This design was run with modified .lib files in place of the original ASAP7 PDK's. Gate delays, capacitances and power were changed (see the excerpt below), so these are not the results of the original ASAP7. The PDK's .lef, .gds and wire RC files are unchanged.

==> src/rtl/rf_wb_sched_if.sv <==
// Write-back scheduler bus: execute-unit write-back requests, regfile write
// ports, and the issue-stage scoreboard lookup.
//   master : execute units / issue stage (drive requests, issue and read addresses)
//   slave  : rf_wb_sched (drives grants, write ports and busy flags)
// Signals:
//   req_valid[3], req_addr[3*addr_w], req_data[3*data_w], req_ready[3]
//   wr1_addr/wr1_data, wr2_addr/wr2_data (address 0 = no write)
//   iss_valid, iss_addr, rs1_addr, rs2_addr, rs1_busy, rs2_busy
interface rf_wb_sched_if #(
    parameter int unsigned addr_w = 5,
    parameter int unsigned data_w = 32
) ();
    logic [2:0]          req_valid;
    logic [3*addr_w-1:0] req_addr;
    logic [3*data_w-1:0] req_data;
    logic [2:0]          req_ready;
    logic [addr_w-1:0]   wr1_addr;
    logic [data_w-1:0]   wr1_data;
    logic [addr_w-1:0]   wr2_addr;
    logic [data_w-1:0]   wr2_data;
    logic                iss_valid;
    logic [addr_w-1:0]   iss_addr;
    logic [addr_w-1:0]   rs1_addr;
    logic [addr_w-1:0]   rs2_addr;
    logic                rs1_busy;
    logic                rs2_busy;

    modport master (
        output req_valid, req_addr, req_data, iss_valid, iss_addr, rs1_addr, rs2_addr,
        input  req_ready, wr1_addr, wr1_data, wr2_addr, wr2_data, rs1_busy, rs2_busy
    );

    modport slave (
        input  req_valid, req_addr, req_data, iss_valid, iss_addr, rs1_addr, rs2_addr,
        output req_ready, wr1_addr, wr1_data, wr2_addr, wr2_data, rs1_busy, rs2_busy
    );
endinterface

==> src/rtl/rf_wb_sched.sv <==
// Write-back scheduler: round-robin arbitration of three write-back requesters
// (0 = ALU, 1 = LSU, 2 = CSR/MUL) onto two registered regfile write ports, plus
// an optional pending-write scoreboard for RAW hazard detection.
// Ports:
//   clk  - sole clock, rising edge
//   rst  - synchronous, active-high reset
//   bus  - rf_wb_sched_if.slave (requests/grants, write ports, scoreboard lookup)
// Configuration:
//   RF_WB_SB_EN defined   - scoreboard built; rs1_busy/rs2_busy reflect pending writes
//   RF_WB_SB_EN undefined - no scoreboard; rs1_busy = rs2_busy = 0, issue inputs ignored
module rf_wb_sched #(
    parameter int unsigned addr_w = 5,
    parameter int unsigned data_w = 32
) (
    input  logic          clk,
    input  logic          rst,
    rf_wb_sched_if.slave  bus
);
    localparam int unsigned n_req = 3;

    // Priority walk position k (0..2) starting from pointer p, modulo 3.
    function automatic logic [1:0] rr_idx(input logic [1:0] p, input logic [1:0] k);
        logic [2:0] s;
        s = {1'b0, p} + {1'b0, k};
        return (s >= 3'd3) ? 2'(s - 3'd3) : 2'(s);
    endfunction

    logic [addr_w-1:0] a    [n_req];
    logic [data_w-1:0] d    [n_req];
    logic [n_req-1:0]  cand;
    logic [n_req-1:0]  null_c;

    logic [1:0]        ptr_q;
    logic [1:0]        ptr_d;
    logic [n_req-1:0]  gnt_c;
    logic              p1_hit;
    logic [1:0]        p1_idx;
    logic [addr_w-1:0] p1_addr;
    logic [data_w-1:0] p1_data;
    logic              p2_hit;
    logic [1:0]        p2_idx;
    logic [addr_w-1:0] p2_addr;
    logic [data_w-1:0] p2_data;

    logic [addr_w-1:0] wr1_addr_q;
    logic [data_w-1:0] wr1_data_q;
    logic [addr_w-1:0] wr2_addr_q;
    logic [data_w-1:0] wr2_data_q;

    // Unpack per-requester slices; address 0 is a null write needing no port.
    always_comb begin
        for (int i = 0; i < int'(n_req); i++) begin
            a[i]      = bus.req_addr[i*addr_w +: addr_w];
            d[i]      = bus.req_data[i*data_w +: data_w];
            cand[i]   = bus.req_valid[i] && (a[i] != '0);
            null_c[i] = bus.req_valid[i] && (a[i] == '0);
        end
    end

    // Round-robin port assignment; a same-address loser stalls while a later
    // candidate may still claim port 2.
    always_comb begin
        logic [1:0] idx;
        logic [1:0] last;
        gnt_c   = '0;
        p1_hit  = 1'b0;
        p1_idx  = '0;
        p1_addr = '0;
        p1_data = '0;
        p2_hit  = 1'b0;
        p2_idx  = '0;
        p2_addr = '0;
        p2_data = '0;
        idx     = '0;
        last    = '0;
        ptr_d   = ptr_q;
        for (int k = 0; k < int'(n_req); k++) begin
            idx = rr_idx(ptr_q, 2'(k));
            if (cand[idx]) begin
                if (!p1_hit) begin
                    p1_hit     = 1'b1;
                    p1_idx     = idx;
                    p1_addr    = a[idx];
                    p1_data    = d[idx];
                    gnt_c[idx] = 1'b1;
                end else if (!p2_hit && (a[idx] != p1_addr)) begin
                    p2_hit     = 1'b1;
                    p2_idx     = idx;
                    p2_addr    = a[idx];
                    p2_data    = d[idx];
                    gnt_c[idx] = 1'b1;
                end
            end
        end
        last = p2_hit ? p2_idx : p1_idx;
        if (p1_hit) begin
            ptr_d = rr_idx(last, 2'd1);
        end
    end

    // Pointer register.
    always_ff @(posedge clk) begin
        if (rst) begin
            ptr_q <= '0;
        end else begin
            ptr_q <= ptr_d;
        end
    end

    // Write stage; unused ports register address 0 / data 0.
    always_ff @(posedge clk) begin
        if (rst) begin
            wr1_addr_q <= '0;
            wr1_data_q <= '0;
            wr2_addr_q <= '0;
            wr2_data_q <= '0;
        end else begin
            wr1_addr_q <= p1_hit ? p1_addr : '0;
            wr1_data_q <= p1_hit ? p1_data : '0;
            wr2_addr_q <= p2_hit ? p2_addr : '0;
            wr2_data_q <= p2_hit ? p2_data : '0;
        end
    end

    assign bus.req_ready = gnt_c | null_c;
    assign bus.wr1_addr  = wr1_addr_q;
    assign bus.wr1_data  = wr1_data_q;
    assign bus.wr2_addr  = wr2_addr_q;
    assign bus.wr2_data  = wr2_data_q;

`ifdef RF_WB_SB_EN
    localparam int unsigned n_regs = 1 << addr_w;

    logic [n_regs-1:0] busy_q;
    logic [n_regs-1:0] busy_d;

    // Clears from this cycle's grants, then issue set so that set wins.
    always_comb begin
        busy_d = busy_q;
        if (p1_hit) begin
            busy_d[p1_addr] = 1'b0;
        end
        if (p2_hit) begin
            busy_d[p2_addr] = 1'b0;
        end
        if (bus.iss_valid && (bus.iss_addr != '0)) begin
            busy_d[bus.iss_addr] = 1'b1;
        end
        busy_d[0] = 1'b0;
    end

    // Scoreboard register.
    always_ff @(posedge clk) begin
        if (rst) begin
            busy_q <= '0;
        end else begin
            busy_q <= busy_d;
        end
    end

    assign bus.rs1_busy = busy_q[bus.rs1_addr];
    assign bus.rs2_busy = busy_q[bus.rs2_addr];
`else
    logic unused_sb_inputs;
    assign unused_sb_inputs = ^{bus.iss_valid, bus.iss_addr, bus.rs1_addr, bus.rs2_addr};

    assign bus.rs1_busy = 1'b0;
    assign bus.rs2_busy = 1'b0;
`endif

endmodule

==> src/flat_wrapper.sv <==
// flat-port wrapper written by rule: the top's interface ports become plain ports
module rf_wb_sched_flat 
#(
    parameter int unsigned addr_w = 5,
    parameter int unsigned data_w = 32
)
  (clk, rst, bus_req_valid, bus_req_addr, bus_req_data, bus_iss_valid, bus_iss_addr, bus_rs1_addr, bus_rs2_addr, bus_req_ready, bus_wr1_addr, bus_wr1_data, bus_wr2_addr, bus_wr2_data, bus_rs1_busy, bus_rs2_busy);
  rf_wb_sched_if #(.addr_w(addr_w), .data_w(data_w)) bus_i ();
  input  logic clk;
  input  logic rst;
  input wire logic [$bits(bus_i.req_valid)-1:0] bus_req_valid;
  input wire logic [$bits(bus_i.req_addr)-1:0] bus_req_addr;
  input wire logic [$bits(bus_i.req_data)-1:0] bus_req_data;
  input wire logic [$bits(bus_i.iss_valid)-1:0] bus_iss_valid;
  input wire logic [$bits(bus_i.iss_addr)-1:0] bus_iss_addr;
  input wire logic [$bits(bus_i.rs1_addr)-1:0] bus_rs1_addr;
  input wire logic [$bits(bus_i.rs2_addr)-1:0] bus_rs2_addr;
  output wire logic [$bits(bus_i.req_ready)-1:0] bus_req_ready;
  output wire logic [$bits(bus_i.wr1_addr)-1:0] bus_wr1_addr;
  output wire logic [$bits(bus_i.wr1_data)-1:0] bus_wr1_data;
  output wire logic [$bits(bus_i.wr2_addr)-1:0] bus_wr2_addr;
  output wire logic [$bits(bus_i.wr2_data)-1:0] bus_wr2_data;
  output wire logic [$bits(bus_i.rs1_busy)-1:0] bus_rs1_busy;
  output wire logic [$bits(bus_i.rs2_busy)-1:0] bus_rs2_busy;
  assign bus_i.req_valid = bus_req_valid;
  assign bus_i.req_addr = bus_req_addr;
  assign bus_i.req_data = bus_req_data;
  assign bus_i.iss_valid = bus_iss_valid;
  assign bus_i.iss_addr = bus_iss_addr;
  assign bus_i.rs1_addr = bus_rs1_addr;
  assign bus_i.rs2_addr = bus_rs2_addr;
  assign bus_req_ready = bus_i.req_ready;
  assign bus_wr1_addr = bus_i.wr1_addr;
  assign bus_wr1_data = bus_i.wr1_data;
  assign bus_wr2_addr = bus_i.wr2_addr;
  assign bus_wr2_data = bus_i.wr2_data;
  assign bus_rs1_busy = bus_i.rs1_busy;
  assign bus_rs2_busy = bus_i.rs2_busy;
  rf_wb_sched #(.addr_w(addr_w), .data_w(data_w)) u_core (.clk(clk), .rst(rst), .bus(bus_i));
endmodule
==> config.mk <==
export PLATFORM = asap7
export DESIGN_NAME = rf_wb_sched_flat
export DESIGN_NICKNAME = d
export VERILOG_FILES = /design/src/rtl/rf_wb_sched_if.sv /design/src/rtl/rf_wb_sched.sv /design/src/flat_wrapper.sv
export SDC_FILE = /design/constraint.sdc
export NUM_CORES = 1
export LEC_CHECK = 0
export BUFFER_PORTS_ARGS = -buffer_cell BUFx2_ASAP7_75t_R
export CAP_MARGIN = 40
export CORE_MARGIN = 2
export CORE_UTILIZATION = 30
export CORNER = TC
export CTS_BUF_LIST = BUFx4_ASAP7_75t_R BUFx8_ASAP7_75t_R
export DETAILED_ROUTE_END_ITERATION = 16
export GPL_ROUTABILITY_DRIVEN = 0
export GPL_TIMING_DRIVEN = 0
export PLACE_DENSITY = 0.62
export SETUP_SLACK_MARGIN = 50.0
export SLEW_MARGIN = 30
export SYNTH_ARGS = -nofsm -noshare
export SYNTH_HDL_FRONTEND = slang
export SYNTH_SLANG_ARGS = --single-unit
export TC_NLDM_LIB_FILES = /design/modified/asap7sc7p5t_AO_RVT_TT_nldm_211120.lib /design/modified/asap7sc7p5t_INVBUF_RVT_TT_nldm_220122.lib /design/modified/asap7sc7p5t_OA_RVT_TT_nldm_211120.lib /design/modified/asap7sc7p5t_SIMPLE_RVT_TT_nldm_211120.lib /design/modified/asap7sc7p5t_SEQ_RVT_TT_nldm_220123.lib
==> constraint.sdc <==
# times in ps, capacitances in fF
create_clock -name clk -period 1660 [get_ports clk]
set_clock_uncertainty 15 [all_clocks]
set_input_delay 332 -clock clk [delete_from_list [all_inputs] [get_ports clk]]
set_output_delay 332 -clock clk [all_outputs]
set_load 1 [all_outputs]
==> asap7_excerpts/config.mk <==
# From asap7/config.mk (excerpt)
# The design's config.mk overrides what is set with ?=.
export DONT_USE_CELLS          = *x1p*_ASAP7* *xp*_ASAP7*
export DONT_USE_CELLS          += SDF* ICG*
export PLACE_DENSITY ?= 0.60
export MIN_ROUTING_LAYER       ?= M2
export MIN_CLK_ROUTING_LAYER   ?= M4
export MAX_ROUTING_LAYER       ?= M7
==> asap7_excerpts/tech.lef <==
# From asap7/lef/asap7_tech_1x_201209.lef (excerpt)
LAYER M1
  TYPE ROUTING ;
  DIRECTION VERTICAL ;
  PITCH 0.036 ;
  WIDTH 0.018 ;
END M1
LAYER M2
  TYPE ROUTING ;
  DIRECTION HORIZONTAL ;
  WIDTH 0.018 ;
  PITCH 0.045 0.036 ;
END M2
LAYER M3
  TYPE ROUTING ;
  DIRECTION VERTICAL ;
  PITCH 0.036 ;
  WIDTH 0.018 ;
END M3
LAYER M4
  TYPE ROUTING ;
  DIRECTION HORIZONTAL ;
  PITCH 0.048 ;
  WIDTH 0.024 ;
END M4
LAYER M5
  TYPE ROUTING ;
  DIRECTION VERTICAL ;
  PITCH 0.048 ;
  WIDTH 0.024 ;
END M5
LAYER M6
  TYPE ROUTING ;
  DIRECTION HORIZONTAL ;
  PITCH 0.064 ;
  WIDTH 0.032 ;
END M6
LAYER M7
  TYPE ROUTING ;
  DIRECTION VERTICAL ;
  PITCH 0.064 ;
  WIDTH 0.032 ;
  TYPE ROUTING ;
  DIRECTION VERTICAL ;
END M7
# From asap7/lef/asap7sc7p5t_28_R_1x_220121a.lef (excerpt)
SITE asap7sc7p5t
  CLASS CORE ;
  SIZE 0.054 BY 0.270 ;
END asap7sc7p5t
==> asap7_excerpts/setRC.tcl <==
# From asap7/setRC.tcl (excerpt)
# Resistance in kohm and capacitance in fF, per um of wire. Final timing uses extracted values instead.
set_layer_rc -layer M2 -resistance 4.62311E-02 -capacitance 1.84542E-01
set_layer_rc -layer M3 -resistance 3.63251E-02 -capacitance 1.53955E-01
set_layer_rc -layer M4 -resistance 2.03083E-02 -capacitance 1.89434E-01
set_layer_rc -layer M5 -resistance 1.93005E-02 -capacitance 1.71593E-01
set_layer_rc -layer M6 -resistance 1.18619E-02 -capacitance 1.76146E-01
set_layer_rc -layer M7 -resistance 1.25311E-02 -capacitance 1.47030E-01
set_wire_rc -signal -resistance 3.23151E-02 -capacitance 1.73323E-01
set_wire_rc -clock -resistance 5.13971E-02 -capacitance 1.44549E-01
==> asap7_excerpts/modified/cells.lib <==
/* modified .lib: these are not the original PDK's values */
/* Excerpt of the modified library that the flow read. Cells: for some kinds of gate, the type with
   the most instances after synthesis of run 1. It also covers part of the worst setup path after
   synthesis of run 1. Some of that path's arcs have their delay table, with only the index points
   near the path's slews and loads. Of an arc's conditions, only those that set its delay on the
   path are kept. Further tables are examples, with their first few index points only. Units and
   nominal conditions, the same in each file, are given once. Everything else is left out. */
/* /design/modified/asap7sc7p5t_AO_RVT_TT_nldm_211120.lib (modified) */
library (asap7sc7p5t_AO_RVT_TT_nldm_211120) {
  delay_model : table_lookup;
  capacitive_load_unit (1,ff);
  leakage_power_unit : "1pW";
  time_unit : "1ps";
  voltage_unit : "1V";
  nom_voltage : 0.7;
  lu_table_template (delay_template_7x7_x1) {
    variable_1 : input_net_transition;
    variable_2 : total_output_net_capacitance;
  }
  power_lut_template (power_template_7x7_x1) {
    variable_1 : input_transition_time;
    variable_2 : total_output_net_capacitance;
  }
  cell (AO21x1_ASAP7_75t_R) {
    area : 0.08748;
    leakage_power () {
      value : 55.8132;
    }
    pin (Y) {
      direction : output;
      function : "(A1 * A2) + (B)";
      internal_power () {
        related_pin : "B";
        when : "(!A1 * !A2)";
        rise_power (power_template_7x7_x1) {
          index_1 ("5, 10");
          index_2 ("0.72, 1.44");
          values ( \
            "0.151608, 0.157689", \
            "0.145368, 0.151106" \
          );
        }
      }
    }
    pin (A1) {
      direction : input;
      capacitance : 0.556025;
    }
    pin (A2) {
      direction : input;
      capacitance : 0.57002;
    }
    pin (B) {
      direction : input;
      capacitance : 0.570737;
    }
  }
  cell (AOI22x1_ASAP7_75t_R) {
    area : 0.1458;
    pin (Y) {
      direction : output;
      function : "(!A1 * !B1) + (!A1 * !B2) + (!A2 * !B1) + (!A2 * !B2)";
      timing () {
        related_pin : "A1";
        timing_sense : negative_unate;
        timing_type : combinational;
        when : "(A2 * !B1 * B2)";
        cell_rise (delay_template_7x7_x1) {
          index_1 ("10, 20, 40, 80");
          index_2 ("0.72, 1.44, 2.88, 5.76");
          values ( \
            "21.8167, 26.3728, 35.5878, 53.7302", \
            "27.1635, 31.752, 41.0202, 58.9588", \
            "35.4984, 41.4268, 51.7396, 70.0284", \
            "46.6822, 54.5179, 68.5957, 90.9275" \
          );
        }
      }
    }
    pin (A1) {
      direction : input;
      capacitance : 1.07125;
    }
    pin (A2) {
      direction : input;
      capacitance : 1.20547;
    }
    pin (B1) {
      direction : input;
      capacitance : 0.977455;
    }
    pin (B2) {
      direction : input;
      capacitance : 1.12135;
    }
  }
}
/* /design/modified/asap7sc7p5t_INVBUF_RVT_TT_nldm_220122.lib (modified) */
library (asap7sc7p5t_INVBUF_RVT_TT_nldm_211120) {
  lu_table_template (delay_template_7x7_x1) {
    variable_1 : input_net_transition;
    variable_2 : total_output_net_capacitance;
  }
  cell (BUFx2_ASAP7_75t_R) {
    area : 0.0729;
    leakage_power () {
      value : 68.213;
    }
    pin (Y) {
      direction : output;
      function : "A";
    }
    pin (A) {
      direction : input;
      capacitance : 0.523593;
    }
  }
  cell (BUFx3_ASAP7_75t_R) {
    area : 0.08748;
    pin (Y) {
      direction : output;
      function : "A";
      timing () {
        related_pin : "A";
        timing_sense : positive_unate;
        timing_type : combinational;
        cell_fall (delay_template_7x7_x1) {
          index_1 ("10, 20, 40");
          index_2 ("2.88, 5.76");
          values ( \
            "40.7215, 48.1607", \
            "47.9881, 55.3861", \
            "60.504, 68.1474" \
          );
        }
      }
    }
    pin (A) {
      direction : input;
      capacitance : 0.616998;
    }
  }
  cell (INVx1_ASAP7_75t_R) {
    area : 0.04374;
    leakage_power () {
      value : 34.788;
    }
    pin (Y) {
      direction : output;
      function : "!A";
      timing () {
        related_pin : "A";
        timing_sense : negative_unate;
        timing_type : combinational;
        cell_rise (delay_template_7x7_x1) {
          index_1 ("5, 10");
          index_2 ("0.72, 1.44");
          values ( \
            "13.8143, 19.6825", \
            "17.3987, 23.2318" \
          );
        }
      }
    }
    pin (A) {
      direction : input;
      capacitance : 0.576533;
    }
  }
}
/* /design/modified/asap7sc7p5t_OA_RVT_TT_nldm_211120.lib (modified) */
library (asap7sc7p5t_OA_RVT_TT_nldm_211120) {
  lu_table_template (delay_template_7x7_x1) {
    variable_1 : input_net_transition;
    variable_2 : total_output_net_capacitance;
  }
  cell (OA21x2_ASAP7_75t_R) {
    area : 0.10206;
    leakage_power () {
      value : 108.471;
    }
    pin (Y) {
      direction : output;
      function : "(A1 * B) + (A2 * B)";
      timing () {
        related_pin : "A1";
        timing_sense : positive_unate;
        timing_type : combinational;
        cell_rise (delay_template_7x7_x1) {
          index_1 ("5, 10, 20");
          index_2 ("1.44, 2.88");
          values ( \
            "38.4939, 45.2242", \
            "41.2694, 47.9952", \
            "47.3106, 53.9343" \
          );
        }
      }
    }
    pin (A1) {
      direction : input;
      capacitance : 0.510309;
    }
    pin (A2) {
      direction : input;
      capacitance : 0.5381;
    }
    pin (B) {
      direction : input;
      capacitance : 0.526842;
    }
  }
}
/* /design/modified/asap7sc7p5t_SIMPLE_RVT_TT_nldm_211120.lib (modified) */
library (asap7sc7p5t_SIMPLE_RVT_TT_nldm_211120) {
  lu_table_template (delay_template_7x7_x1) {
    variable_1 : input_net_transition;
    variable_2 : total_output_net_capacitance;
  }
  power_lut_template (power_template_7x7_x1) {
    variable_1 : input_transition_time;
    variable_2 : total_output_net_capacitance;
  }
  cell (AND2x2_ASAP7_75t_R) {
    area : 0.08748;
    leakage_power () {
      value : 97.3609;
    }
    pin (Y) {
      direction : output;
      function : "(A * B)";
      internal_power () {
        related_pin : "B";
        rise_power (power_template_7x7_x1) {
          index_1 ("5, 10");
          index_2 ("1.44, 2.88");
          values ( \
            "0.155836, 0.162891", \
            "0.152826, 0.159804" \
          );
        }
      }
    }
    pin (A) {
      direction : input;
      capacitance : 0.391494;
    }
    pin (B) {
      direction : input;
      capacitance : 0.426321;
    }
  }
  cell (AND3x1_ASAP7_75t_R) {
    area : 0.08748;
    pin (Y) {
      direction : output;
      function : "(A * B * C)";
      timing () {
        related_pin : "C";
        timing_sense : positive_unate;
        timing_type : combinational;
        cell_fall (delay_template_7x7_x1) {
          index_1 ("10, 20, 40");
          index_2 ("0.72, 1.44");
          values ( \
            "30.3664, 35.1573", \
            "36.4759, 41.2527", \
            "46.2401, 51.2191" \
          );
        }
      }
    }
    pin (A) {
      direction : input;
      capacitance : 0.477702;
    }
    pin (B) {
      direction : input;
      capacitance : 0.447942;
    }
    pin (C) {
      direction : input;
      capacitance : 0.447355;
    }
  }
  cell (NAND2x1_ASAP7_75t_R) {
    area : 0.08748;
    leakage_power () {
      value : 71.1637;
    }
    pin (Y) {
      direction : output;
      function : "(!A) + (!B)";
      timing () {
        related_pin : "A";
        timing_sense : negative_unate;
        timing_type : combinational;
        cell_rise (delay_template_7x7_x1) {
          index_1 ("5, 10, 20");
          index_2 ("0.72, 1.44");
          values ( \
            "13.2827, 17.0769", \
            "15.4784, 19.3971", \
            "20.1609, 24.0058" \
          );
        }
      }
    }
    pin (A) {
      direction : input;
      capacitance : 1.12881;
    }
    pin (B) {
      direction : input;
      capacitance : 1.12898;
    }
  }
  cell (NOR2x1_ASAP7_75t_R) {
    area : 0.08748;
    leakage_power () {
      value : 76.3184;
    }
    pin (Y) {
      direction : output;
      function : "(!A * !B)";
      timing () {
        related_pin : "A";
        timing_sense : negative_unate;
        timing_type : combinational;
        cell_rise (delay_template_7x7_x1) {
          index_1 ("5, 10, 20");
          index_2 ("0.72, 1.44");
          values ( \
            "18.7072, 24.3624", \
            "21.738, 27.4378", \
            "26.5499, 32.8923" \
          );
        }
      }
    }
    pin (A) {
      direction : input;
      capacitance : 0.89121;
    }
    pin (B) {
      direction : input;
      capacitance : 0.90529;
    }
  }
  cell (OR2x2_ASAP7_75t_R) {
    area : 0.08748;
    leakage_power () {
      value : 81.1004;
    }
    pin (Y) {
      direction : output;
      function : "(A) + (B)";
    }
    pin (A) {
      direction : input;
      capacitance : 0.618195;
    }
    pin (B) {
      direction : input;
      capacitance : 0.635332;
    }
  }
  cell (OR5x1_ASAP7_75t_R) {
    area : 0.11664;
    pin (Y) {
      direction : output;
      function : "(A) + (B) + (C) + (D) + (E)";
      timing () {
        related_pin : "B";
        timing_sense : positive_unate;
        timing_type : combinational;
        cell_fall (delay_template_7x7_x1) {
          index_1 ("5, 10, 20");
          index_2 ("2.88, 5.76, 11.52");
          values ( \
            "81.2421, 99.7579, 131.816", \
            "82.8805, 101.417, 133.473", \
            "86.2101, 104.73, 136.761" \
          );
        }
      }
    }
    pin (A) {
      direction : input;
      capacitance : 0.630326;
    }
    pin (B) {
      direction : input;
      capacitance : 0.572994;
    }
    pin (C) {
      direction : input;
      capacitance : 0.570967;
    }
    pin (D) {
      direction : input;
      capacitance : 0.571736;
    }
    pin (E) {
      direction : input;
      capacitance : 0.617252;
    }
  }
  cell (TIELOx1_ASAP7_75t_R) {
    area : 0.04374;
    leakage_power () {
      value : 0.72846;
    }
    pin (L) {
      direction : output;
      function : "0";
    }
  }
  cell (XNOR2x2_ASAP7_75t_R) {
    area : 0.16038;
    pin (Y) {
      direction : output;
      function : "(A * B) + (!A * !B)";
      timing () {
        related_pin : "B";
        timing_sense : negative_unate;
        timing_type : combinational;
        when : "!A";
        cell_fall (delay_template_7x7_x1) {
          index_1 ("40, 80, 160");
          index_2 ("1.44, 2.88");
          values ( \
            "55.232, 60.0004", \
            "62.6063, 67.3403", \
            "72.9684, 77.7201" \
          );
        }
      }
    }
    pin (A) {
      direction : input;
      capacitance : 1.03101;
    }
    pin (B) {
      direction : input;
      capacitance : 0.996769;
    }
  }
  cell (XOR2x2_ASAP7_75t_R) {
    area : 0.16038;
    leakage_power () {
      value : 162.721;
    }
    pin (Y) {
      direction : output;
      function : "(A * !B) + (!A * B)";
    }
    pin (A) {
      direction : input;
      capacitance : 0.976087;
    }
    pin (B) {
      direction : input;
      capacitance : 1.03035;
    }
  }
}
/* /design/modified/asap7sc7p5t_SEQ_RVT_TT_nldm_220123.lib (modified) */
library (asap7sc7p5t_SEQ_RVT_TT_nldm_220123) {
  lu_table_template (delay_template_7x7) {
    variable_1 : input_net_transition;
    variable_2 : total_output_net_capacitance;
  }
  power_lut_template (passive_power_template_7x1) {
    variable_1 : input_transition_time;
  }
  cell (DFFHQNx1_ASAP7_75t_R) {
    area : 0.2916;
    leakage_power () {
      value : 117.166;
    }
    pin (QN) {
      direction : output;
      function : "IQN";
      timing () {
        related_pin : "CLK";
        timing_sense : non_unate;
        timing_type : rising_edge;
        cell_rise (delay_template_7x7) {
          index_1 ("5, 10");
          index_2 ("0.72, 1.44, 2.88");
          values ( \
            "75.017, 82.8136, 95.5118", \
            "77.7781, 85.5835, 98.2845" \
          );
        }
      }
    }
    pin (CLK) {
      direction : input;
      capacitance : 0.394031;
      internal_power () {
        when : "(!D * !QN)";
        fall_power (passive_power_template_7x1) {
          index_1 ("5, 10, 20");
          values ( \
            "0.533668, 0.530477, 0.524991" \
          );
        }
      }
    }
    pin (D) {
      direction : input;
      capacitance : 0.463822;
    }
    ff (IQN,IQNN) {
      clocked_on : "CLK";
      next_state : "!D";
    }
  }
}
Results with the modified .lib:
# [Word level (Yosys, flattened, before mapping)]
# Index checks and enable logic that the tools add are counted.
# Widths: inputs -> output; s select.
[word_totals] ram_bits=0 reg_bits=76 input_bits=132 latch_bits=0 n_memories=0 rom_bits=0
[classes] reduce_logical=19 magnitude_cmp=13 n_mux=84 n_addsub=7 bitwise=8 n_mul=0 n_eq_ne=2 n_shift=0 n_div=0
[op_table] operator="$mux 32" n=17
[op_table] operator="$bmux 32 s2" n=3
[op_table] operator="$mux 5" n=17
[op_table] operator="$mux 2" n=16
[op_table] operator="$bmux 5 s2" n=3
[op_table] operator="$mux 3" n=7
[op_table] operator="$logic_not 5->1" n=3
[op_table] operator="$mux 1" n=15
[op_table] operator="$reduce_bool 5->1" n=3
[op_table] operator="$logic_and 1x1->1" n=10
[op_table] operator="$ne 5x5->1" n=2
[op_table] operator="$ge 3x2->1 const B" n=3
[op_table] operator="$ge 3x3->1 const B" n=3
[op_table] operator="$lt 2x3->1 const B" n=3
[op_table] operator="$not 2->3" n=3
[op_table] operator="$or 3x3->3" n=3
[op_table] operator="$sub 2x2->2 const B" n=4
[op_table] operator="$add 2x1->3 const B" n=2
[op_table] operator="$bmux 1 s2" n=3
[op_table] operator="$demux 1 s2" n=3
[op_table] operator="$ge 2x1->1 const B" n=3
[op_table] operator="$reduce_or 2->1" n=2
[op_table] operator="$add 2x2->3 const B" n=1
[op_table] operator="$ge 2x2->1 const B" n=1
[op_table] operator="other kinds (2)" n=3

# [Logic depth before layout (Yosys ltp)]
# Gate-level depths: netlist of run 1.
[depth] word_depth=20 mapped_depth=13 mapped_depth_nobuf=10

# [Worst setup path after synthesis of run 1]
# Ideal clock, no wire load.
[synth_path] kind="input-to-output" from="input port bus_req_addr[9]" to="output port bus_req_ready[0]" required_time_ps=1313.0 n_path_buf=2 setup_slack_ps=266.2 arrival_time_ps=1046.8 cell_stages=12 path_cell_list="OR5x1 > AO32x1 > AND2x2 > AO21x1 > BUFx6f > AOI22x1 > XNOR2x2 > OR5x1 > AND2x4 > BUFx3 > OR4x1 > AND3x1"
[synth_via] elab_chain_cells=15
[synth_rtl] item="start: declaration" line="flat_wrapper.sv:12" rtl="input wire logic [$bits(bus_i.req_addr)-1:0] bus_req_addr;"
[synth_rtl] item="$reduce_bool 5->1" line="rf_wb_sched.sv:55" rtl="cand[i] = bus.req_valid[i] && (a[i] != '0);"
[synth_rtl] item="$logic_and 1x1->1" line="rf_wb_sched.sv:55"
[synth_rtl] item="$bmux 1 s2" line="rf_wb_sched.sv:79" rtl="if (cand[idx]) begin"
[synth_rtl] item="$mux 1 (implied by the code)" line="rf_wb_sched.sv:79"
[synth_rtl] item="$mux 5" line="rf_wb_sched.sv:79"
[synth_rtl] item="$ne 5x5->1" line="rf_wb_sched.sv:86" rtl="end else if (!p2_hit && (a[idx] != p1_addr)) begin"
[synth_rtl] item="$mux 1" line="rf_wb_sched.sv:86"
[synth_rtl] item="$mux 1" line="rf_wb_sched.sv:80" rtl="if (!p1_hit) begin"
[synth_rtl] item="$mux 1" line="rf_wb_sched.sv:79"
[synth_rtl] item="$logic_not 1->1" line="rf_wb_sched.sv:86"
[synth_rtl] item="$logic_and 1x1->1" line="rf_wb_sched.sv:86"
[synth_rtl] item="$mux 3" line="rf_wb_sched.sv:86"
[synth_rtl] item="$mux 3" line="rf_wb_sched.sv:80"
[synth_rtl] item="$mux 3 *" line="rf_wb_sched.sv:79"
[synth_rtl] item="$or 3x3->3 *" line="rf_wb_sched.sv:125" rtl="assign bus.req_ready = gnt_c | null_c;"
[synth_rtl] item="end: declaration" line="flat_wrapper.sv:18" rtl="output wire logic [$bits(bus_i.req_ready)-1:0] bus_req_ready;"
# Mark *: on every way between the ends. The rest lies on a longest branch, timed or not. The select of a mux whose other input is x is not followed.

# [Final worst setup path of run 1]
[layout_path] from="input port bus_req_addr[1]" to="output port bus_req_ready[0]"
[layout_via] elab_chain_cells=15
[layout_rtl] item="$reduce_bool 5->1" line="rf_wb_sched.sv:55"
[layout_rtl] item="$logic_and 1x1->1" line="rf_wb_sched.sv:55"
[layout_rtl] item="$bmux 1 s2" line="rf_wb_sched.sv:79"
[layout_rtl] item="$mux 1 (implied by the code)" line="rf_wb_sched.sv:79"
[layout_rtl] item="$mux 5" line="rf_wb_sched.sv:79"
[layout_rtl] item="$ne 5x5->1" line="rf_wb_sched.sv:86"
[layout_rtl] item="$mux 1" line="rf_wb_sched.sv:86"
[layout_rtl] item="$mux 1" line="rf_wb_sched.sv:80"
[layout_rtl] item="$mux 1" line="rf_wb_sched.sv:79"
[layout_rtl] item="$logic_not 1->1" line="rf_wb_sched.sv:86"
[layout_rtl] item="$logic_and 1x1->1" line="rf_wb_sched.sv:86"
[layout_rtl] item="$mux 3" line="rf_wb_sched.sv:86"
[layout_rtl] item="$mux 3" line="rf_wb_sched.sv:80"
[layout_rtl] item="$mux 3" line="rf_wb_sched.sv:79"
[layout_rtl] item="$or 3x3->3 *" line="rf_wb_sched.sv:125"
# Marks and branches as above.

# [The excerpt's cells in the synthesized netlist of run 1]
[synth_cells_by_type] cell_type="AND2x2" n=127 total_area_um2=11.110
[synth_cells_by_type] cell_type="INVx1" n=125 total_area_um2=5.468
[synth_cells_by_type] cell_type="AO21x1" n=104 total_area_um2=9.098
[synth_cells_by_type] cell_type="BUFx2" n=78 total_area_um2=5.686
[synth_cells_by_type] cell_type="DFFHQNx1" n=76 total_area_um2=22.162
[synth_cells_by_type] cell_type="OA21x2" n=76 total_area_um2=7.757
[synth_cells_by_type] cell_type="NAND2x1" n=63 total_area_um2=5.511
[synth_cells_by_type] cell_type="NOR2x1" n=37 total_area_um2=3.237
[synth_cells_by_type] cell_type="OR2x2" n=21 total_area_um2=1.837
[synth_cells_by_type] cell_type="XOR2x2" n=7 total_area_um2=1.123
[synth_cells_by_type] cell_type="AND3x1" n=6 total_area_um2=0.525
[synth_cells_by_type] cell_type="OR5x1" n=4 total_area_um2=0.467
[synth_cells_by_type] cell_type="XNOR2x2" n=3 total_area_um2=0.481
[synth_cells_by_type] cell_type="AOI22x1" n=2 total_area_um2=0.292
[synth_cells_by_type] cell_type="BUFx3" n=2 total_area_um2=0.175
[synth_cells_by_type] cell_type="TIELOx1" n=1 total_area_um2=0.044
[synth_cells_by_type] cell_type="other types (20)" n=223 total_area_um2=29.816
[synth_cells_by_type] cell_type="all cells" n=955 total_area_um2=104.786

# [Worst setup path after synthesis of run 1, arc by arc]
# Ideal clock, no wire load.
[synth_path_start] kind="input-to-output" port_arrival_ps=332.0
[synth_arcs] cell_type="OR5x1" pins="E -> Y" edge_in_out="fall -> fall" input_transition_ps=0.0 fanout=5 load_fF=3.54 cell_delay_ps=91.8
[synth_arcs] cell_type="AO32x1" pins="A3 -> Y" edge_in_out="fall -> fall" input_transition_ps=55.9 fanout=5 load_fF=2.24 cell_delay_ps=79.6
[synth_arcs] cell_type="AND2x2" pins="B -> Y" edge_in_out="fall -> fall" input_transition_ps=35.9 fanout=1 load_fF=0.57 cell_delay_ps=49.1
[synth_arcs] cell_type="AO21x1" pins="B -> Y" edge_in_out="fall -> fall" input_transition_ps=15.1 fanout=2 load_fF=2.23 cell_delay_ps=47.5
[synth_arcs] cell_type="BUFx6f" pins="A -> Y" edge_in_out="fall -> fall" input_transition_ps=33.3 fanout=10 load_fF=6.17 cell_delay_ps=55.1
[synth_arcs] cell_type="AOI22x1" pins="A1 -> Y" edge_in_out="fall -> rise" input_transition_ps=24.7 fanout=2 load_fF=2.15 cell_delay_ps=38.7
[synth_arcs] cell_type="XNOR2x2" pins="B -> Y" edge_in_out="rise -> fall" input_transition_ps=62.3 fanout=1 load_fF=0.57 cell_delay_ps=56.5
[synth_arcs] cell_type="OR5x1" pins="B -> Y" edge_in_out="fall -> fall" input_transition_ps=13.0 fanout=5 load_fF=3.64 cell_delay_ps=88.8
[synth_arcs] cell_type="AND2x4" pins="B -> Y" edge_in_out="fall -> fall" input_transition_ps=56.8 fanout=4 load_fF=2.19 cell_delay_ps=58.4
[synth_arcs] cell_type="BUFx3" pins="A -> Y" edge_in_out="fall -> fall" input_transition_ps=18.4 fanout=10 load_fF=4.75 cell_delay_ps=51.6
[synth_arcs] cell_type="OR4x1" pins="B -> Y" edge_in_out="fall -> fall" input_transition_ps=30.5 fanout=1 load_fF=0.44 cell_delay_ps=59.8
[synth_arcs] cell_type="AND3x1" pins="C -> Y" edge_in_out="fall -> fall" input_transition_ps=19.4 fanout=1 load_fF=1.00 cell_delay_ps=38.0
[synth_path_end] arrival_time_ps=1046.8 required_time_ps=1313.0 setup_slack_ps=266.2

Results with the modified .lib:
==> results_dict.tcl, run 1 <==
set metrics [dict create \
    synthFlopType "DFFHQNx1" \
    crit_family "simple AND/OR/NAND/NOR gates" \
    worstSetupPathType "in2out" \
    fin_crit_sh_pct 95.42 \
    die_height_um 22.69 \
    vias_per_cell 7.395 \
    setup_tns_ps 0 \
    setup-violations-final 0 \
    avgSynthCellArea_um2 0.1097 \
    numCtsBuffers 9 \
    grt_usage_pct 8.087 \
    period_needed_ps 1584 \
    final_cell_mix "BUFx2 (270), AND2x2 (127), INVx1 (125)" \
    status "completed" \
    fillers 1820 \
    hpwlAfterDp_um 2833 \
    ant_nets 0 \
    crit_path_top_delay_cell "OR5x1" \
    slew_headroom_pct 54.75 \
    cts.sinks 76 \
    path_max_fanout 10 \
    grt_max_degree 13 \
    clock_latency_ps 143 \
    hold_viol 0 \
    cp.arrival_ps 1237 \
    ys_seq_area_share_pct 21.15 \
    rsz0062_at_grt "no" \
    ys_types 36 \
    cts_setup_buffers 0 \
    crit_chain "BUFx2 > OR5x1 > AO32x1 > AND2x2 > AO21x1 > BUFx6f > AOI22x1 > XNOR2x2 > OR5x1 > AND2x4 > BUFx3 > OR4x1 > AND3x1 > BUFx2" \
    drc 0 \
    syn_area_um2 104.8 \
    vdd_ir_drop_max_mv 0.9098 \
    drt-initial-drc-count 239 \
    die_w_um 22.69 \
    initial_core_util_pct 30.63 \
    synthCells 955 \
    firstDrtPassIters 4 \
    p_leak_nw 61.52 \
    finish.net_count 1291 \
    ys_ff_latch 76 \
    wl_um 3565 \
    rrSetupSlack_ps 706 \
    dieArea_um2 514.8 \
    max-cap-violations 0 \
    row_count 68 \
    cts_max_level 3 \
    async_reset_ff_share_pct 0 \
    drv_slew 0 \
    clk_pin_slew_worst_paths_ps 46 \
    grt_pass1_vias 8913 \
    path_buf_inv 4 \
    area_growth_pct 18.81 \
    core_um2 342.0 \
    required_ps 1313 \
    cts_tree "done" \
    drive_gt1_share_pct 55.33 \
    grt_pass1_wl_um 5134 \
    tightest_slew_ps 144.8 \
    cts_root_buffer "BUFx4" \
    pre_cts_ws_ps 86.64 \
    cts_resized 0 \
    cp-end-kind "output pin" \
    powerDensity_mw_per_mm2 4278 \
    diodes 0 \
    route.vias.total 9613 \
    fin_ws_ps 76.00 \
    max_freq_mhz 631.3 \
    overflow 0 \
    pin_count 211 \
    clk_path_buf_depth 2 \
    final_common_cell "BUFx2" \
    port_buffers 192 \
    wl_per_cell_um 2.742 \
    cts_hold_buf 0 \
    slowest_delay_ps 109 \
    cp-start-kind "input port" \
    hp-class "in2reg" \
    yosys_warnings 1 \
]
[worst paths after layout]
path | from | endpoint | cells after the start
hold reg to reg | u_core.ptr_q[1] | u_core.bus.wr1_addr[1] | 5
setup reg to reg | u_core.ptr_q[1] | u_core.bus.wr2_data[25] | 11
setup / recovery | bus_req_addr[1] | bus_req_ready[0] | 14
hold / removal | rst | u_core.ptr_q[1] | 2
[metrics by stage]
stage          total power [mW]  instances  hold WS (ps)  area [µm²]  util (%)
2_1_floorplan            0.4250        956         239.8       104.8         -
3_3_place_gp             0.4966       1284         274.4       122.8     35.90
3_5_place_dp             0.4982       1284         270.7       122.8     35.90
4_1_cts                  0.5334       1300         182.2       124.5     36.40
5_1_grt                  0.5527       1300         180.4       124.5     36.40
6_report                 0.5327       1300         190.2       124.5     36.40
[registers in the layout, indices dropped and copies added (netlist names)]
register             count
u_core.bus.wr1_data     32
u_core.bus.wr2_data     32
u_core.bus.wr1_addr      5
u_core.bus.wr2_addr      5
u_core.ptr_q             2
[kinds of logic after synthesis]
kind of cell | after synthesis | synth area share [%]
xor+xnor | 10 | 1.531
buf+inv | 212 | 12.15
other cells | 1 | 0.04174
flops | 76 | 21.15
compound gates | 357 | 38.15
simple gates | 299 | 26.98
[report_power, final]
part           switching, mW  leakage [nW]  internal [mW]  total [mW]
sequential           0.00540          8.66         0.0818      0.0872
combinational          0.176          51.8          0.233       0.409
clock                 0.0179          1.07         0.0185      0.0364
[layer usage]
layer | track usage, % | wire (µm) | share of wire (%) | vias up
M1 | - | - | - | 3691
M2 | 17.11 | 1281 | 36 | 4971
M3 | 15.40 | 1582 | 44 | 775
M4 | 2.692 | 382 | 11 | 176
M5 | 4.460 | 318 | 8.9 | 0
M6 | 0 | 0 | 0 | 0
M7 | 0 | 0 | 0 | -
[layout make-up]
type	instances	area, µm²	area share (%)
Multi-Input combinational cell	666	69.85	56.11
Sequential cell	76	22.16	17.80
Timing Repair Buffer	192	14.00	11.24
Buffer	86	7.203	5.785
Inverter	126	5.526	4.438
Tap cell	136	3.966	3.185
Clock buffer	13	1.473	1.183
Clock inverter	3	0.2333	0.1874
Tie cell	2	0.08748	0.07027
[synthesized netlist by cell type (4+ instances only)]
cell	count	share of area (%)
AND2x2	127	11
AND2x4	31	4.3
AND3x1	6	0.50
AO21x1	104	8.7
AO222x2	32	5.3
AO32x1	45	5.0
AOI21x1	41	4.6
BUFx12f	4	1.0
BUFx2	78	5.4
DFFHQNx1	76	21
INVx1	125	5.2
NAND2x1	63	5.3
NOR2x1	37	3.1
OA211x2	46	5.1
OA21x2	76	7.4
OR2x2	21	1.8
OR3x1	5	0.42
OR5x1	4	0.45
XOR2x2	7	1.1
[worst reg2reg max path, stage delays in order (launching register included)]
cell,delay [ps]
DFFHQNx1,112
INVx1,78
BUFx2,102
BUFx2,103
AOI21x1,67
AOI22x1,65
XNOR2x2,60
OR5x1,94
AND2x4,67
BUFx2,77
AO32x1,74
AND2x4,41
No activity file was read; power rests on OpenSTA's default activity.
==> inputs of run 2 (changes only) <==
BUFFER_PORTS_ARGS = default   (was -buffer_cell BUFx2_ASAP7_75t_R)
DONT_BUFFER_PORTS = 1   (was default)
PLACE_DENSITY = 0.56   (was 0.62)
Results with the modified .lib:
==> run 2 against run 1 <==
Sequential power about the same. Combinational power fell by 6.6%. First-iteration DRC count decreased by 9.2%. Critical path type unchanged. Critical path depth fell by 2. Cell count decreased by 15%. Power fell by 5.4%.
==> results_dict.tcl, run 2 (synthesized netlist as in run 1, its figures left out) <==
set metrics [dict create \
    cp_common_cell "OR5x1" \
    crit_path_top_delay_cell "OR5x1" \
    drive_gt1_share_pct 46.50 \
    slowest_delay_ps 100 \
    use_m2_pct 16.23 \
    ant_nets 0 \
    setup-violations-final 0 \
    slew_headroom_pct 56.09 \
    grtUsagem3_pct 13.66 \
    multiInputGateArea_um2 69.85 \
    cp-start-kind "input port" \
    wl_um 3512 \
    worstSetupPathType "in2out" \
    total_power_mw 0.5040 \
    max-cap-violations 0 \
    core_um2 342.0 \
    wl_per_cell_um 3.170 \
    power_frac_comb_pct 75.8 \
    hpwlAfterDp_um 2818 \
    clk_path_buf_depth 2 \
    p_clk_share_pct 6.9 \
    m4_usage_pct 3.380 \
    finalInstanceArea_um2 110.4 \
    pre_cts_ws_ps 180.9 \
    cts.sinks 76 \
    vias_per_cell 7.958 \
    tightest_slew_ps 140.5 \
    switching_share_pct 37.88 \
    hold_ws_ps 155.2 \
    hp-class "in2reg" \
    p_seq_share_pct 17.3 \
    area_growth_pct 5.400 \
    grt_pass1_wl_um 4890 \
    finish.net_count 1099 \
    cp-end-kind "output pin" \
    path_max_fanout 10 \
    fin_ws_ps 172.6 \
    wl_m2_um 1244 \
    vdd_ir_drop_max_mv 0.8226 \
    grt_max_degree 13 \
    dr_wl_m3_um 1426 \
    setup_tns_ps 0 \
    period_needed_ps 1487 \
    hold_viol 0 \
    port_buffers 0 \
    required_ps 1313 \
    p_leak_nw 53.44 \
    diodes 0 \
    overflow 0 \
    p_int_mw 0.3131 \
    cp.arrival_ps 1140 \
    route.vias.total 8818 \
    grt_pass1_vias 8009 \
    cts_setup_buffers 0 \
    row_count 68 \
    final_common_cell "AND2x2" \
    dr_wl_m4_um 406 \
    fillers 1781 \
    die_w_um 22.69 \
    cts_resized 0 \
    firstDrtPassIters 4 \
    die_height_um 22.69 \
    top_usage_layer "M2" \
    cts_root_buffer "BUFx4" \
    numCtsBuffers 9 \
    clk_pin_slew_worst_paths_ps 43 \
    cts_tree "done" \
    final_cell_mix "AND2x2 (127), INVx1 (125), AO21x1 (104)" \
    status "completed" \
    max_freq_mhz 672.3 \
    cts_max_level 3 \
    crit_family "simple AND/OR/NAND/NOR gates" \
    cts_hold_buf 0 \
    pin_count 211 \
    drc 0 \
    initial_core_util_pct 30.63 \
    crit_chain "OR5x1 > AO32x1 > AND2x2 > AO21x1 > BUFx6f > AOI22x1 > XNOR2x2 > OR5x1 > AND2x4 > BUFx3 > OR4x1 > AND3x1" \
    drv_slew 0 \
    drt-initial-drc-count 217 \
    dieArea_um2 514.8 \
    postPlaceCellArea_um2 108.8 \
    grt_usage_pct 7.893 \
    ff_latch_area_um2 22.16 \
    path_buf_inv 2 \
    clock_latency_ps 143 \
    rsz0062_at_grt "no" \
    power_switching_mw 0.1909 \
    fin_crit_sh_pct 89.60 \
    powerDensity_mw_per_mm2 4564 \
]
==> run 2: cell types whose count changed in the layout (fill, tap and decap cells not counted), sizes merged <==
cell / change
INV: +1
BUF: -193
==> run 2: final cells by class <==
cell class | instances | area share, %
flip-flops and latches | 76 | 20.07
clock inverters | 4 | 0.2508
plain buffers | 86 | 6.521
well taps | 136 | 3.591
clock buffers | 12 | 1.241
tie cells | 2 | 0.07921
multi-input cells | 666 | 63.25
inverters | 126 | 5.003
==> run 2: stage by stage <==
step | instances | util, %
after floorplan | 956 | -
after global placement | 1092 | 31.81
after detailed placement | 1092 | 31.81
after CTS | 1108 | 32.29
after global routing | 1108 | 32.29
final | 1108 | 32.29
==> run 2: path summary, 6_finish.rpt <==
| check | depth (start not counted) | startpoint | endpoint | slack [ps] |
|---|---|---|---|---|
| hold reg to reg | 5 | u_core.ptr_q[1] | u_core.bus.wr1_addr[3] | 261 |
| hold / removal | 1 | rst | u_core.ptr_q[1] | 155 |
| setup / recovery | 12 | bus_req_addr[0] | bus_req_ready[0] | 173 |
| setup reg to reg | 12 | u_core.ptr_q[0] | u_core.bus.wr2_data[31] | 708 |
==> run 2: power by group through the flow <==
stage,sequential [mW],clock [mW],combinational (mW)
6_report,0.0872,0.0350,0.382
3_3_place_gp,0.0900,0,0.381
5_1_grt,0.0883,0.0377,0.397
2_1_floorplan,0.0891,0,0.336
3_5_place_dp,0.0901,0,0.382
4_1_cts,0.0873,0.0359,0.383
==> run 2: worst reg2reg max path, stage by stage (launching register included) <==
cell	delay, ps
DFFHQNx1	136
INVx2	60
BUFx3	78
BUFx2	91
AOI21x1	47
AOI21x1	62
AOI22x1	56
XNOR2x2	49
OR5x1	97
AND2x4	69
BUFx2	73
AO32x1	75
AND2x4	44
==> run 2: routing by layer <==
layer / vias up / part of all wire, %
M4: 184 / 12
M2: 4635 / 35
M3: 690 / 41
M7: - / 0
M6: 0 / 0
M5: 2 / 12
M1: 3307 / -
==> inputs of run 3 (changes only) <==
--- a/config.mk
+++ b/config.mk
@@ -17,3 +17,2 @@
 export PLACE_DENSITY = 0.56
-export SETUP_SLACK_MARGIN = 50.0
 export SLEW_MARGIN = 30
==> constraint.sdc (replaced) <==
# times in ps, capacitances in fF
create_clock -name clk -period 1660 [get_ports clk]
set_clock_uncertainty 15 [all_clocks]
set_input_delay 166 -clock clk [delete_from_list [all_inputs] [get_ports clk]]
set_output_delay 166 -clock clk [all_outputs]
set_load 1 [all_outputs]
Results with the modified .lib:
==> run 3 against run 2 <==
Wire length barely moved. Utilization hardly changed. Fmax up 20%. Flip-flop and latch count did not move. Sequential share of layout area is essentially flat. Hold slack worse by 120 ps. Non-clock buffer count rose by 1. Critical path depth stayed put. Cell count barely moved.
==> results_dict.tcl, run 3 (synthesized netlist as in run 1, its figures left out) <==
set metrics [dict create \
    status "completed" \
    wl_um 3513 \
    drive_gt1_share_pct 46.56 \
    dp_cells 1092 \
    powerDensity_mw_per_mm2 4564 \
    period_needed_ps 1236 \
    cp-start-kind "flop" \
    vias_per_cell 7.922 \
    setup-violations-final 0 \
    topRoutingLayerUsed "M6" \
    fin_util_pct 32.31 \
    hpwlAfterDp_um 2818 \
    setup_tns_ps 0 \
    crit_chain "INVx2 > BUFx3 > BUFx2 > AOI21x1 > AOI21x1 > AOI22x1 > XNOR2x2 > OR5x1 > AND2x4 > BUFx3 > OR4x1 > AND3x1" \
    required_ps 1479 \
    vdd_ir_drop_max_mv 0.8238 \
    crit_family "buffers and inverters" \
    cts.sinks 76 \
    fillers 1783 \
    p_int_mw 0.3131 \
    hp-class "in2reg" \
    route.vias.total 8785 \
    crit_path_top_delay_cell "DFFHQNx1" \
    area_growth_pct 5.468 \
    grt_max_degree 13 \
    cp-end-kind "output pin" \
    grt_usage_pct 7.903 \
    slew_headroom_pct 56.05 \
    wl_per_cell_um 3.168 \
    clock_latency_ps 142 \
    ant_nets 0 \
    final_cell_mix "AND2x2 (127), INVx1 (125), AO21x1 (104)" \
    multiInputGateArea_um2 69.85 \
    cts_root_buffer "BUFx4" \
    pin_count 211 \
    cts_tree "done" \
    overflow 0 \
    p_seq_share_pct 17.3 \
    clk_pin_slew_worst_paths_ps 49 \
    wl_m2_um 1247 \
    port_buffers 0 \
    dieArea_um2 514.8 \
    fin_crit_sh_pct 74.46 \
    max-cap-violations 0 \
    clk_path_buf_depth 2 \
    cp.arrival_ps 1055 \
    max_freq_mhz 809.0 \
    total_power_mw 0.5044 \
    path_buf_inv 4 \
    dr_wl_m4_um 401 \
    die_w_um 22.69 \
    final_common_cell "AND2x2" \
    switching_share_pct 37.91 \
    worstSetupPathType "reg2out" \
    firstDrtPassIters 4 \
    slowest_delay_ps 135 \
    dr_wl_m3_um 1426 \
    initial_core_util_pct 30.63 \
    drc 0 \
    cts_resized 0 \
    rsz0062_at_grt "no" \
    drv_slew 0 \
    die_height_um 22.69 \
    path_max_fanout 10 \
    grt_pass1_wl_um 4896 \
    hold_viol 0 \
    drt-initial-drc-count 200 \
    p_leak_nw 53.47 \
    finish.net_count 1100 \
    power_switching_mw 0.1912 \
    hold_ws_ps 32.32 \
    diodes 0 \
    ff_latch_area_um2 22.16 \
    tightest_slew_ps 140.6 \
    p_clk_share_pct 6.9 \
    core_um2 342.0 \
    grt_pass1_vias 8014 \
    power_frac_comb_pct 75.8 \
    row_count 68 \
    fin_cells 1109 \
    numCtsBuffers 9 \
    cts_max_level 3 \
]
run 3: power groups by stage:
stage / combinational [mW] / sequential (mW) / clock [mW]
4_1_cts: 0.383 / 0.0873 / 0.0359
2_1_floorplan: 0.336 / 0.0891 / 0
3_5_place_dp: 0.382 / 0.0901 / 0
3_3_place_gp: 0.381 / 0.0900 / 0
5_1_grt: 0.397 / 0.0883 / 0.0377
6_report: 0.382 / 0.0872 / 0.0350
run 3: routing by layer:
layer / vias to the layer above / track usage [%]
M6: 0 / 0
M5: 2 / 5.980
M7: - / 0
M1: 3309 / -
M2: 4619 / 16.32
M4: 173 / 3.335
M3: 682 / 13.66
run 3: path summary, 6_finish.rpt:
path	from	endpoint	slack, ps	depth (start not counted)
hold / removal	rst	u_core.ptr_q[1]	32	2
hold reg to reg	u_core.ptr_q[1]	u_core.bus.wr1_addr[3]	260	5
setup / recovery	u_core.ptr_q[0]	bus_req_ready[0]	424	12
setup reg to reg	u_core.ptr_q[0]	u_core.bus.wr2_data[31]	714	12
run 3: area by class of cell:
class	instances	share of cell area, %
multi-input combinational	666	63.21
sequential	76	20.05
buffer	86	6.517
inverter	126	5.000
tap	136	3.588
clock buffer	12	1.240
clock inverter	4	0.2507
tie	2	0.07916
timing repair buffer	1	0.06596
run 3: repair_timing:
action / in CTS / in global routing
endpoints found under the hold margin: 1 / 0
setup buffers: 0 / 0
hold buffers: 1 / 0
run 3: stage by stage:
stage,setup WS (ps),instance area (µm²)
finish,423.9,110.5
global route,379.3,110.5
CTS,419.7,110.5
detailed placement,512.9,108.8
global placement,513.4,108.8
floorplan,598.2,104.8
run 3: worst register-to-register path, delay by kind of cell, from the launching register on:
kind / cells / stage delay, ps
buffers and inverters: 4 / 302
AND/OR/NAND/NOR: 3 / 209
AO/OA/AOI/OAI: 4 / 237
XOR/XNOR: 1 / 49
flip-flops: 1 / 135
